This run uses the IHP SG13G2 PDK with a modified .lib file. The gates' delay, capacitance and power values were changed, so the results differ from those of the original IHP SG13G2. The other PDK files (.lef, .gds, wire RC) are unchanged.

$ cat src/rtl/syscall_sequencer.sv
// Syscall sequencer: stalls fetch/decode, drains in-flight writes, captures
// v0/a0/a1 and either services the call over a valid/ready channel or halts.
module syscall_sequencer #(
  parameter int unsigned DRAIN_CYCLES    = 3,
  parameter logic [31:0] CODE_PRINT_INT  = 32'd1,
  parameter logic [31:0] CODE_PRINT_STR  = 32'd4,
  parameter logic [31:0] CODE_EXIT       = 32'd10,
  parameter logic [31:0] CODE_PRINT_CHAR = 32'd11
) (
  input  logic        clk,
  input  logic        rst,
  input  logic        syscall_d,
  input  logic [31:0] v0_in,
  input  logic [31:0] a0_in,
  input  logic [31:0] a1_in,
  output logic        stall_fd,
  output logic        flush_e,
  output logic        out_valid,
  input  logic        out_ready,
  output logic [31:0] out_code,
  output logic [31:0] out_data,
  output logic [31:0] out_aux,
  output logic        unsupported,
  output logic        done,
  output logic        halted
);

  typedef enum logic [2:0] {
    S_IDLE, S_DRAIN, S_CAPTURE, S_SEND, S_RELEASE, S_HALT
  } state_t;

  localparam logic [3:0] DRAIN_LOAD = 4'(DRAIN_CYCLES - 1);

  state_t      state_q, state_d;
  logic [3:0]  cnt_q, cnt_d;
  logic [31:0] code_q, code_d, data_q, data_d, aux_q, aux_d;
  logic        valid_q, valid_d, unsup_q, unsup_d, done_q, done_d, halted_q, halted_d;

  always_comb begin
    state_d = state_q;
    cnt_d   = cnt_q;
    code_d  = code_q;
    data_d  = data_q;
    aux_d   = aux_q;
    unsup_d = 1'b0;
    case (state_q)
      S_IDLE:    if (syscall_d) begin
                   state_d = S_DRAIN;
                   cnt_d   = DRAIN_LOAD;
                 end
      S_DRAIN:   if (cnt_q == 4'd0) state_d = S_CAPTURE;
                 else               cnt_d   = cnt_q - 4'd1;
      S_CAPTURE: begin
        code_d = v0_in;
        data_d = a0_in;
        aux_d  = a1_in;
        if (v0_in == CODE_EXIT)
          state_d = S_HALT;
        else if (v0_in == CODE_PRINT_INT || v0_in == CODE_PRINT_STR ||
                 v0_in == CODE_PRINT_CHAR)
          state_d = S_SEND;
        else begin
          state_d = S_RELEASE;
          unsup_d = 1'b1;
        end
      end
      S_SEND:    if (out_ready) state_d = S_RELEASE;
      // syscall_d still shows the retiring syscall here, so it is not sampled
      S_RELEASE: state_d = S_IDLE;
      S_HALT:    state_d = S_HALT;
      default:   state_d = S_IDLE;
    endcase
    // Status outputs are registered copies of the state being entered
    valid_d  = (state_d == S_SEND);
    done_d   = (state_d == S_RELEASE);
    halted_d = (state_d == S_HALT);
  end

  always_ff @(posedge clk or posedge rst) begin
    if (rst) begin
      state_q  <= S_IDLE;
      cnt_q    <= 4'd0;
      code_q   <= 32'd0;
      data_q   <= 32'd0;
      aux_q    <= 32'd0;
      valid_q  <= 1'b0;
      unsup_q  <= 1'b0;
      done_q   <= 1'b0;
      halted_q <= 1'b0;
    end else begin
      state_q  <= state_d;
      cnt_q    <= cnt_d;
      code_q   <= code_d;
      data_q   <= data_d;
      aux_q    <= aux_d;
      valid_q  <= valid_d;
      unsup_q  <= unsup_d;
      done_q   <= done_d;
      halted_q <= halted_d;
    end
  end

  always_comb begin
    stall_fd = 1'b0;
    case (state_q)
      S_IDLE:                             stall_fd = syscall_d;
      S_DRAIN, S_CAPTURE, S_SEND, S_HALT: stall_fd = 1'b1;
      default:                            stall_fd = 1'b0;
    endcase
  end

  assign flush_e     = stall_fd;
  assign out_valid   = valid_q;
  assign out_code    = code_q;
  assign out_data    = data_q;
  assign out_aux     = aux_q;
  assign unsupported = unsup_q;
  assign done        = done_q;
  assign halted      = halted_q;

endmodule

$ cat config.mk
export PLATFORM = ihp-sg13g2
export DESIGN_NAME = syscall_sequencer
export DESIGN_NICKNAME = d
export VERILOG_FILES = /design/src/rtl/syscall_sequencer.sv
export SDC_FILE = /design/constraint.sdc
export NUM_CORES = 1
export LEC_CHECK = 0
export BUFFER_PORTS_ARGS = -buffer_cell sg13g2_buf_2
export CAP_MARGIN = 10
export CELL_PAD_IN_SITES_DETAIL_PLACEMENT = 0
export CELL_PAD_IN_SITES_GLOBAL_PLACEMENT = 2
export CORE_ASPECT_RATIO = 1.75
export CORE_UTILIZATION = 36
export DETAILED_ROUTE_END_ITERATION = 12
export GPL_TIMING_DRIVEN = 0
export HOLD_SLACK_MARGIN = 0.08
export LIB_FILES = /design/modified/sg13g2_stdcell_typ_1p20V_25C.lib
export PLACE_DENSITY_LB_ADDON = 0.1
export RECOVER_POWER = 50
export SKIP_LAST_GASP = 1
export SLEW_MARGIN = 20
export SYNTH_ARGS = -nofsm -noshare
export SYNTH_HDL_FRONTEND = slang
export SYNTH_SLANG_ARGS = --single-unit
$ cat constraint.sdc
create_clock -name clk -period 6.8 [get_ports clk]
set_input_delay 0.34 -clock clk [delete_from_list [all_inputs] [get_ports clk]]
set_output_delay 0.34 -clock clk [all_outputs]
set_load 0.005 [all_outputs]
$ cat ihp-sg13g2_excerpts/config.mk
# Excerpt of ihp-sg13g2/config.mk
# The design's config.mk overrides what is set with ?=.
export DONT_USE_CELLS += \
sg13g2_lgcp_1 \
sg13g2_sighold \
sg13g2_slgcp_1 \
sg13g2_dfrbp_2
export MIN_ROUTING_LAYER    ?= Metal2
export MAX_ROUTING_LAYER    ?= Metal5
$ cat ihp-sg13g2_excerpts/tech.lef
# Excerpt of ihp-sg13g2/lef/sg13g2_tech.lef
LAYER Metal1
  TYPE ROUTING ;
  DIRECTION HORIZONTAL ;
  PITCH 0.42 ;
  WIDTH 0.16 ;
END Metal1
LAYER Metal2
  TYPE ROUTING ;
  DIRECTION VERTICAL ;
  PITCH 0.48 ;
  WIDTH 0.20 ;
END Metal2
LAYER Metal3
  TYPE ROUTING ;
  DIRECTION HORIZONTAL ;
  PITCH 0.42 ;
  WIDTH 0.20 ;
END Metal3
LAYER Metal4
  TYPE ROUTING ;
  DIRECTION VERTICAL ;
  PITCH 0.48 ;
  WIDTH 0.20 ;
END Metal4
LAYER Metal5
  TYPE ROUTING ;
  DIRECTION HORIZONTAL ;
  PITCH 0.42 ;
  WIDTH 0.20 ;
END Metal5
# Excerpt of ihp-sg13g2/lef/sg13g2_stdcell.lef
SITE CoreSite
  CLASS CORE ;
  SIZE 0.48 BY 3.78 ;
END CoreSite
$ cat ihp-sg13g2_excerpts/setRC.tcl
# Excerpt of ihp-sg13g2/setRC.tcl
# kohm/um and pF/um, for estimates until the routed wires are extracted.
set_layer_rc -layer Metal2 -resistance 2.53519E-03 -capacitance 1.69121E-04
set_layer_rc -layer Metal3 -resistance 1.54329E-03 -capacitance 1.82832E-04
set_layer_rc -layer Metal4 -resistance 6.31424E-04 -capacitance 1.66454E-04
set_layer_rc -layer Metal5 -resistance 6.84051E-04 -capacitance 8.57431E-05
set_wire_rc -signal -resistance 2.07259E-03 -capacitance 1.73072E-04
set_wire_rc -clock -resistance 2.48603E-03 -capacitance 1.44812E-04
$ cat ihp-sg13g2_excerpts/modified/cells.lib
/* Modified .lib (not the original IHP SG13G2 values) */
/* An excerpt, not the whole library; the values are the modified ones that the flow read. It holds,
   for a selection of cell families, the type with the most total area after synthesis. It also
   covers part of the worst setup path after synthesis. Some of that path's arcs have their delay
   table, with only the index points near the path's slews and loads. Further tables are examples,
   with their first few index points only. Other cells, attributes and tables are omitted. */
/* /design/modified/sg13g2_stdcell_typ_1p20V_25C.lib (modified) */
library (sg13g2_stdcell_typ_1p20V_25C) {
  delay_model : table_lookup;
  capacitive_load_unit (1,pf);
  leakage_power_unit : "1pW";
  time_unit : "1ns";
  voltage_unit : "1V";
  nom_voltage : 1.2;
  power_lut_template (POWER_7x7ds1) {
    variable_1 : input_transition_time;
    variable_2 : total_output_net_capacitance;
  }
  lu_table_template (TIMING_DELAY_7x7ds1) {
    variable_1 : input_net_transition;
    variable_2 : total_output_net_capacitance;
  }
  power_lut_template (passive_POWER_7x1ds1) {
    variable_1 : input_transition_time;
  }
  cell (sg13g2_a21oi_1) {
    area : 9.072;
    cell_leakage_power : 51.5147;
    pin (Y) {
      direction : "output";
      function : "!((A1*A2)+B1)";
      timing () {
        related_pin : "A1";
        timing_sense : negative_unate;
        timing_type : combinational;
        cell_rise (TIMING_DELAY_7x7ds1) {
          index_1 ("0.0186, 0.0966, 0.174");
          index_2 ("0.001, 0.0234");
          values ( \
            "0.050663, 0.192999", \
            "0.0784596, 0.228055", \
            "0.0936755, 0.257528" \
          );
        }
      }
    }
    pin (A1) {
      direction : "input";
      capacitance : 0.00274267;
    }
    pin (A2) {
      direction : "input";
      capacitance : 0.00277504;
    }
    pin (B1) {
      direction : "input";
      capacitance : 0.00261924;
    }
  }
  cell (sg13g2_and2_1) {
    area : 9.072;
    cell_leakage_power : 52.2918;
    pin (X) {
      direction : "output";
      function : "(A*B)";
    }
    pin (A) {
      direction : "input";
      capacitance : 0.00246628;
    }
    pin (B) {
      direction : "input";
      capacitance : 0.00246004;
    }
  }
  cell (sg13g2_and3_1) {
    area : 12.7008;
    pin (X) {
      direction : "output";
      function : "(A*B*C)";
      timing () {
        related_pin : "C";
        timing_sense : positive_unate;
        timing_type : combinational;
        cell_fall (TIMING_DELAY_7x7ds1) {
          index_1 ("0.0186, 0.0966, 0.174");
          index_2 ("0.001, 0.0234, 0.039");
          values ( \
            "0.0663598, 0.122696, 0.15664", \
            "0.103294, 0.16032, 0.194396", \
            "0.128325, 0.18667, 0.220825" \
          );
        }
      }
    }
    pin (A) {
      direction : "input";
      capacitance : 0.00245965;
    }
    pin (B) {
      direction : "input";
      capacitance : 0.00243898;
    }
    pin (C) {
      direction : "input";
      capacitance : 0.00244681;
    }
  }
  cell (sg13g2_buf_4) {
    area : 14.5152;
    cell_leakage_power : 202.412;
    pin (X) {
      direction : "output";
      function : "A";
      timing () {
        related_pin : "A";
        timing_sense : positive_unate;
        timing_type : combinational;
        cell_rise (TIMING_DELAY_7x7ds1) {
          index_1 ("0.0186, 0.0966, 0.174");
          index_2 ("0.001, 0.0936, 0.156");
          values ( \
            "0.0488953, 0.101066, 0.131441", \
            "0.0776678, 0.130654, 0.160871", \
            "0.0980276, 0.15272, 0.182821" \
          );
        }
      }
    }
    pin (A) {
      direction : "input";
      capacitance : 0.00481279;
    }
  }
  cell (sg13g2_dfrbpq_1) {
    area : 48.9888;
    cell_leakage_power : 336.941;
    pin (Q) {
      direction : "output";
      function : "IQ";
      timing () {
        related_pin : "CLK";
        timing_sense : non_unate;
        timing_type : rising_edge;
        cell_rise (TIMING_DELAY_7x7ds1) {
          index_1 ("0.0186, 0.0966, 0.174");
          index_2 ("0.001, 0.0234");
          values ( \
            "0.146933, 0.208263", \
            "0.18225, 0.24412", \
            "0.206379, 0.268135" \
          );
        }
      }
    }
    pin (CLK) {
      direction : "input";
      capacitance : 0.00382216;
      internal_power () {
        rise_power (passive_POWER_7x1ds1) {
          index_1 ("0.0186, 0.0966");
          values ( \
            "0.00640714, 0.00618309" \
          );
        }
      }
    }
    pin (D) {
      direction : "input";
      capacitance : 0.00195908;
    }
    pin (RESET_B) {
      direction : "input";
      capacitance : 0.00701959;
    }
    ff (IQ,IQN) {
      clear : "RESET_B'";
      clocked_on : "CLK";
      next_state : "D";
    }
  }
  cell (sg13g2_inv_1) {
    area : 5.4432;
    cell_leakage_power : 31.5016;
    pin (Y) {
      direction : "output";
      function : "!(A)";
      timing () {
        related_pin : "A";
        timing_sense : negative_unate;
        timing_type : combinational;
        cell_rise (TIMING_DELAY_7x7ds1) {
          index_1 ("0.0186, 0.0966, 0.174");
          index_2 ("0.001, 0.0234, 0.039");
          values ( \
            "0.0156292, 0.0645216, 0.0973841", \
            "0.0302734, 0.096808, 0.13098", \
            "0.0375891, 0.122383, 0.16054" \
          );
        }
      }
    }
    pin (A) {
      direction : "input";
      capacitance : 0.00260938;
    }
  }
  cell (sg13g2_mux2_1) {
    area : 18.144;
    cell_leakage_power : 105.926;
    pin (X) {
      direction : "output";
      function : "(!S*A0)+(S*A1)";
      timing () {
        related_pin : "A0";
        timing_sense : positive_unate;
        timing_type : combinational;
        cell_rise (TIMING_DELAY_7x7ds1) {
          index_1 ("0.0186, 0.0966, 0.174");
          index_2 ("0.001, 0.0234");
          values ( \
            "0.0466575, 0.0883638", \
            "0.0676308, 0.109534", \
            "0.081903, 0.124333" \
          );
        }
      }
      internal_power () {
        related_pin : "S";
        rise_power (POWER_7x7ds1) {
          index_1 ("0.0186, 0.0966");
          index_2 ("0.001, 0.0234");
          values ( \
            "0.00517376, 0.0053907", \
            "0.0051217, 0.00532764" \
          );
        }
      }
    }
    pin (A0) {
      direction : "input";
      capacitance : 0.00305861;
    }
    pin (A1) {
      direction : "input";
      capacitance : 0.00317307;
    }
    pin (S) {
      direction : "input";
      capacitance : 0.00555534;
    }
  }
  cell (sg13g2_nand2_1) {
    area : 7.2576;
    cell_leakage_power : 42.2477;
    pin (Y) {
      direction : "output";
      function : "!(A*B)";
    }
    pin (A) {
      direction : "input";
      capacitance : 0.00274163;
    }
    pin (B) {
      direction : "input";
      capacitance : 0.00282921;
    }
  }
  cell (sg13g2_nand3_1) {
    area : 9.072;
    pin (Y) {
      direction : "output";
      function : "!(A*B*C)";
      timing () {
        related_pin : "A";
        timing_sense : negative_unate;
        timing_type : combinational;
        cell_fall (TIMING_DELAY_7x7ds1) {
          index_1 ("0.0186, 0.0966, 0.174");
          index_2 ("0.001, 0.0234, 0.039");
          values ( \
            "0.0395366, 0.162219, 0.245975", \
            "0.0624785, 0.195373, 0.279607", \
            "0.0770699, 0.227096, 0.312997" \
          );
        }
      }
    }
    pin (A) {
      direction : "input";
      capacitance : 0.00273578;
    }
    pin (B) {
      direction : "input";
      capacitance : 0.00285902;
    }
    pin (C) {
      direction : "input";
      capacitance : 0.00283021;
    }
  }
  cell (sg13g2_nor2_2) {
    area : 10.8864;
    pin (Y) {
      direction : "output";
      function : "!(A+B)";
      timing () {
        related_pin : "A";
        timing_sense : negative_unate;
        timing_type : combinational;
        cell_rise (TIMING_DELAY_7x7ds1) {
          index_1 ("0.0186, 0.0966, 0.174");
          index_2 ("0.001, 0.0234");
          values ( \
            "0.0393946, 0.106203", \
            "0.0627281, 0.136898", \
            "0.0745904, 0.16073" \
          );
        }
      }
    }
    pin (A) {
      direction : "input";
      capacitance : 0.00626759;
    }
    pin (B) {
      direction : "input";
      capacitance : 0.00605267;
    }
  }
  cell (sg13g2_nor4_2) {
    area : 21.7728;
    cell_leakage_power : 159.628;
    pin (Y) {
      direction : "output";
      function : "!(A+B+C+D)";
      timing () {
        related_pin : "A";
        timing_sense : negative_unate;
        timing_type : combinational;
        cell_rise (TIMING_DELAY_7x7ds1) {
          index_1 ("0.0186, 0.0966");
          index_2 ("0.001, 0.0468");
          values ( \
            "0.111204, 0.386114", \
            "0.13666, 0.41212" \
          );
        }
      }
      internal_power () {
        related_pin : "D";
        rise_power (POWER_7x7ds1) {
          index_1 ("0.0186, 0.0966");
          index_2 ("0.001, 0.0468, 0.078");
          values ( \
            "0.0075409, 0.00819882, 0.00818282", \
            "0.00721362, 0.00770814, 0.00778958" \
          );
        }
      }
    }
    pin (A) {
      direction : "input";
      capacitance : 0.00621959;
    }
    pin (B) {
      direction : "input";
      capacitance : 0.00617453;
    }
    pin (C) {
      direction : "input";
      capacitance : 0.00612582;
    }
    pin (D) {
      direction : "input";
      capacitance : 0.00597669;
    }
  }
  cell (sg13g2_o21ai_1) {
    area : 9.072;
    cell_leakage_power : 48.1232;
    pin (Y) {
      direction : "output";
      function : "!((A1+A2)*B1)";
      timing () {
        related_pin : "A1";
        timing_sense : negative_unate;
        timing_type : combinational;
        cell_rise (TIMING_DELAY_7x7ds1) {
          index_1 ("0.0186, 0.0966");
          index_2 ("0.001, 0.0234, 0.039");
          values ( \
            "0.0608258, 0.203501, 0.301195", \
            "0.086767, 0.232989, 0.330942" \
          );
        }
      }
    }
    pin (A1) {
      direction : "input";
      capacitance : 0.00313554;
    }
    pin (A2) {
      direction : "input";
      capacitance : 0.00310676;
    }
    pin (B1) {
      direction : "input";
      capacitance : 0.00298496;
    }
  }
  cell (sg13g2_or2_1) {
    area : 9.072;
    cell_leakage_power : 91.916;
    pin (X) {
      direction : "output";
      function : "(A+B)";
      timing () {
        related_pin : "A";
        timing_sense : positive_unate;
        timing_type : combinational;
        cell_rise (TIMING_DELAY_7x7ds1) {
          index_1 ("0.0186, 0.0966, 0.174");
          index_2 ("0.001, 0.0234, 0.039");
          values ( \
            "0.042275, 0.0917557, 0.124331", \
            "0.0701478, 0.120021, 0.152636", \
            "0.0881227, 0.138648, 0.171232" \
          );
        }
      }
    }
    pin (A) {
      direction : "input";
      capacitance : 0.00249344;
    }
    pin (B) {
      direction : "input";
      capacitance : 0.00232009;
    }
  }
  cell (sg13g2_xnor2_1) {
    area : 14.5152;
    cell_leakage_power : 97.3835;
    pin (Y) {
      direction : "output";
      function : "!(A^B)";
      timing () {
        related_pin : "A";
        timing_sense : non_unate;
        timing_type : combinational;
        cell_rise (TIMING_DELAY_7x7ds1) {
          index_1 ("0.0186, 0.0966, 0.174");
          index_2 ("0.001, 0.0234");
          values ( \
            "0.0397092, 0.136083", \
            "0.0598146, 0.159566", \
            "0.0723045, 0.179848" \
          );
        }
      }
    }
    pin (A) {
      direction : "input";
      capacitance : 0.00573423;
    }
    pin (B) {
      direction : "input";
      capacitance : 0.00519008;
    }
  }
}
# results with the modified .lib
Word level (Yosys, flattened, before mapping). Cells that the tools add are included.

Reductions and logical operators: 7. Add/sub/neg operators: 1. Eq/ne operators: 13. Multiplexer cells: 13.

Operators by type and width (number): $eq 32x4->1 const B (2); $eq 32x1->1 const B (1); $eq 32x3->1 const B (1); $mux 3 (5); $pmux 3 s5 (1); $eq 3x2->1 const B (3); $eq 3x3->1 const B (3); $mux 4 (2); $pmux 4 s2 (1); $logic_not 4->1 (1); $ne 2x2->1 const B (2); $reduce_or 4->1 (1); $sub 4x1->4 const B (1); $eq 3x1->1 const B (1); $logic_not 3->1 (1); $mux 1 (3); $reduce_and 3->1 (1); $logic_or 1x1->1 (2); $pmux 1 s2 (1); $reduce_bool 2->1 (1).

Input bits: 100. Output and inout port bits: 102. Register bits after elaboration: 107. Word-level logic and storage cells: 43.

Longest topological paths before layout.
Depth after elaboration: 7. Depth in mapped cells: 6. Gate-level depth less buffers: 5.

Least setup slack after synthesis. No wires, ideal clock.

Path type: input -> register. From: input v0_in[28]. To: register done_q, in the netlist done. Library setup time: 0.110 ns. Path slack: 5.828 ns. Path buffers: 0. Required time: 6.690 ns. Data arrival time: 0.861 ns. Stages: 5. Path through: nor4_2 -> nand4_1 -> nor2_2 -> nand3_1 -> and3_1.

Word-level cells in the longest chain between the ends: 7. Elaborated cells on any way between the ends: 10. Those cells by class: 5 x eq/ne; 3 x mux; 2 x reduce/logical.

RTL lines: start: declaration (RTL line 13) `input logic [31:0] v0_in,`; $eq 32x1->1 or $eq 32x3->1 (tied branches) (RTL line 59) `else if (v0_in == CODE_PRINT_INT || v0_in == CODE_PRINT_STR ||`; $logic_or 1x1->1 (2 in a row) (RTL line 59); $mux 3 (RTL line 59); $mux 3 (*) (RTL line 57) `if (v0_in == CODE_EXIT)`; $pmux 3 s5 (*) (RTL line 46) `case (state_q)`; $eq 3x3->1 (*) (RTL line 75) `done_d = (state_d == S_RELEASE);`; named net done_d (RTL line 37) `logic valid_q, valid_d, unsup_q, unsup_d, done_q, done_d, halted_q, halted_d;`; end signal: assignment (RTL line 98) `done_q <= done_d;`; end: declaration (RTL line 37).

The timed path passes the listed nets; every way through them passes the cells marked *. A chain may end at the register's enable or synchronous reset.

Worst setup path in the final report.
From: register state_q[2]. To: register data_q[6], in the netlist out_data[6].

Word-level cells in the longest chain between the ends: 1.

RTL lines: start: declaration (RTL line 34) `state_t state_q, state_d;`; start signal: assignment (RTL line 91) `state_q <= state_d;`; $eq 3x2->1 (RTL line 46); end signal: assignment (RTL line 94) `data_q <= data_d;`; end: declaration (RTL line 36) `logic [31:0] code_q, code_d, data_q, data_d, aux_q, aux_d;`.

No other way between the ends.

The excerpt's cells in the synthesized netlist.
Cells by type: dfrbpq_1 (number 107, area 5241.8 um^2); mux2_1 (number 97, area 1760.0 um^2); nor4_2 (number 4, area 87.1 um^2); buf_4 (number 5, area 72.6 um^2); o21ai_1 (number 8, area 72.6 um^2); nand2_1 (number 8, area 58.1 um^2); a21oi_1 (number 5, area 45.4 um^2); nand3_1 (number 4, area 36.3 um^2); or2_1 (number 4, area 36.3 um^2); inv_1 (number 4, area 21.8 um^2); nor2_2 (number 2, area 21.8 um^2); and2_1 (number 2, area 18.1 um^2); xnor2_1 (number 1, area 14.5 um^2); and3_1 (number 1, area 12.7 um^2); types not in the excerpt (13) (number 32, area 313.8 um^2); all cells (number 284, area 7812.7 um^2).

Slew, load and delay along the worst setup path after synthesis. No wires, ideal clock.

Path type: input -> register. Input arrival: 0.3400 ns.

Arc by arc: nor4_2 (timing arc A -> Y, edge in and out fall -> rise, slew at the input 0.0000 ns, fanout 1, output load 0.0030 pF, cell delay 0.1169 ns); nand4_1 (timing arc D -> Y, edge in and out rise -> fall, slew at the input 0.0874 ns, fanout 1, output load 0.0063 pF, cell delay 0.1338 ns); nor2_2 (timing arc A -> Y, edge in and out fall -> rise, slew at the input 0.1027 ns, fanout 6, output load 0.0167 pF, cell delay 0.1162 ns); nand3_1 (timing arc A -> Y, edge in and out rise -> fall, slew at the input 0.0933 ns, fanout 1, output load 0.0024 pF, cell delay 0.0698 ns); and3_1 (timing arc C -> X, edge in and out fall -> fall, slew at the input 0.0522 ns, fanout 1, output load 0.0020 pF, cell delay 0.0848 ns).

Data arrival time: 0.8615 ns. Required time: 6.6895 ns. Path slack: 5.8280 ns.

# results with the modified .lib
==> results.json <==
{
  "status": "finished with violations",
  "violations": "max-fanout violations",
  "power.density_nw_per_um2": 179,
  "die_x_microns": 146,
  "timing.final.crit_period_ns": 1.26,
  "wl_per_cell_microns": 32.5,
  "diodes": 0,
  "fp.coreArea_sq_um": 21400,
  "grt_first_pass_wirelength_microns": 25500,
  "numCtsBuffers": 17,
  "critPathRequiredTime_ns": 6.91,
  "ys_seq_elements": 107,
  "start_util_pct": 36.6,
  "worst_skew_pair.late_latency_ns": 0.22,
  "setup_viol": 0,
  "synth_warnings": 1,
  "grt.total_usage_pct": 7.17,
  "ys.flop_type": "dfrbpq_1",
  "clk_pin_slew_ns": 0.02,
  "wl_metal4_microns": 104,
  "drt-initial-drc-count": 133,
  "ys_types": 27,
  "clockBufferDepth": 2,
  "start_kind": "flop",
  "gp_congestion": 0.567,
  "root_buffer": "buf_8",
  "cts_sinks": 107,
  "critPathKind": "flop to flop",
  "hpwlAfterDp_microns": 14700,
  "postLayoutSetupSlackWorst_ns": 5.54,
  "place_ws_ns": 5.48,
  "rsz0062_at_grt": "no",
  "max_cap_viol_count": 0,
  "h-tree-depth": 4,
  "worst_slew_pin_slew_ns": 0.207,
  "drtAntennaViolNets": 0,
  "worstSetupStartpoint": "state_q[2]$_DFF_PP0_",
  "vdd_drop_max_mv": 8.37,
  "p_leak_nw": 498,
  "drt-metal2-wl_microns": 8710,
  "worstHoldPathType": "input pin to flop",
  "synth.avg_cell_area_sq_um": 27.5,
  "via_per_inst": 5.54,
  "post_cts_resized": 0,
  "grt_overflow_total": 0,
  "fin_worst_skew_ns": 0.00538,
  "dr.pass1.iters": 4,
  "cts_tree": "done",
  "tap_cells": 0,
  "wl_metal3_microns": 8670,
  "ys_seq_area_share_pct": 67.1,
  "antenna_found_initial": 0,
  "slew-limit-headroom_pct": 91.8,
  "grt_max_degree": 17,
  "setup-tns-final_ns": 0,
  "drc_errors": 0,
  "syn2layout_area_growth_pct": 34.4,
  "syn-num-nets": 384,
  "wirelength_microns": 17500,
  "crit_fanout": 8,
  "cp.arrival_ns": 1.37,
  "final_area_sq_um": 10500,
  "fmax_ghz": 0.795,
  "post-route-period-util_pct": 18.5,
  "hp-start": "a1_in[14]",
  "synth_cells": 284,
  "rr_startpoint": "state_q[2]$_DFF_PP0_",
  "drv_fanout": 1,
  "hold_slack_ns": 0.246,
  "io_buffer_count": 201,
  "critical_path.endpoint_type": "flop",
  "vias": 2976,
  "hold_viol": 0,
  "post-cts-setup-buffer-count": 0,
  "die_height_microns": 230,
  "ios": 202,
  "fin_nets": 634,
  "drive_gt1_share_pct": 28.5,
  "drv_slew": 0,
  "fp.dieArea_sq_um": 33600,
  "grt_pass1_vias": 3403,
  "syn-cell-area_sq_um": 7810,
  "num-fill-cells": 1228,
  "row_count": 51,
  "placed_area_sq_um": 9850,
  "holdBufCountCts": 0
}
-- critical path, stage by stage, from the launching register on --
cell and delay [ns]:
dfrbpq_1 0.21, nand2b_1 0.11, nor2_1 0.14, buf_2 0.11
buf_1 0.17, buf_4 0.12, buf_1 0.17, mux2_1 0.13
-- power breakdown --
| part | internal (mW) | switching (mW) |
|---|---|---|
| logic | 0.253 | 0.256 |
| registers | 0.744 | 0.107 |
| clock network | 0.303 | 0.220 |
-- final timing paths --
check | end | slack [ns] | cells past startpoint
setup / recovery | out_data[6]$_DFFE_PP0P_ | 5.54 | 7
hold reg to reg | out_aux[0]$_DFFE_PP0P_ | 0.26 | 1
min in group asynchronous | out_data[27]$_DFFE_PP0P_ | 0.52 | 4
setup reg to reg | out_data[6]$_DFFE_PP0P_ | 5.54 | 7
hold / removal | out_aux[14]$_DFFE_PP0P_ | 0.25 | 2
max in group asynchronous | out_code[23]$_DFFE_PP0P_ | 5.86 | 6
-- cell usage after synthesis (3+ instances only) --
cell type  number  area [sq um]
nor4_1          3          32.7
nor2_1          3          21.8
dfrbpq_1      107          5240
inv_1           4          21.8
nor2b_1         3          27.2
a21oi_1         5          45.4
nand2_1         8          58.1
buf_4           5          72.6
or2_1           4          36.3
nand2b_1        5          45.4
buf_1           7          50.8
nand3b_1        3          38.1
nand3_1         4          36.3
nor4_2          4          87.1
o21ai_1         8          72.6
mux2_1         97          1760
-- state kept, by name (all words and copies together), names as in the netlist --
| register | count |
|---|---|
| out_aux | 32 |
| out_code | 32 |
| out_data | 32 |
| cnt_q | 4 |
| state_q | 3 |
| done | 1 |
| halted | 1 |
| out_valid | 1 |
| unsupported | 1 |
-- layout by cell type (no fill, tap or decap), types with 4 or more instances in the layout --
cell type and instances:
mux2_1 97, buf_2 125, buf_4 4, nor4_2 4, or2_1 4, buf_1 119
inv_1 4, nand2b_1 5, o21ai_1 8, nand2_1 8, nand3_1 4, buf_16 16
dfrbpq_1 107, a21oi_1 5
-- layer usage --
| layer | track usage [%] | vias up | share of wire (%) |
|---|---|---|---|
| Metal3 | 12.3 | 17 | 50 |
| Metal2 | 16.9 | 1360 | 50 |
| Metal4 | 0 | 0 | 0.59 |
| Metal5 | 0 | - | 0 |
| Metal1 | - | 1599 | - |
-- metrics by stage --
stage          power (mW)  instances  utilization, %
2_1_floorplan        1.09        284               -
3_3_place_gp         1.40        485            45.1
3_5_place_dp         1.42        515            46.1
4_1_cts              1.96        537            49.8
5_1_grt              2.00        537            49.1
6_report             1.88        537            49.1
-- kinds of logic (layout without fill, tap and decap cells) --
logic type      count (synthesis)  in the layout  synth area share, %
mux                            98             98                 22.8
compound gates                 15             15                 1.79
buf+inv                        17            270                 1.97
xor+xnor                        2              2                0.372
flops                         107            107                 67.1
simple gates                   45             45                 5.99
-- area by class of cell --
class	instances	area (sq um)	share of cell area, %
sequential	107	5240	49.9
clock buffer	22	795	7.57
timing repair buffer	231	1890	18.0
multi-input combinational	160	2420	23.0
buffer	13	132	1.26
inverter	4	21.8	0.207
Power figures use the tool's default switching activity.
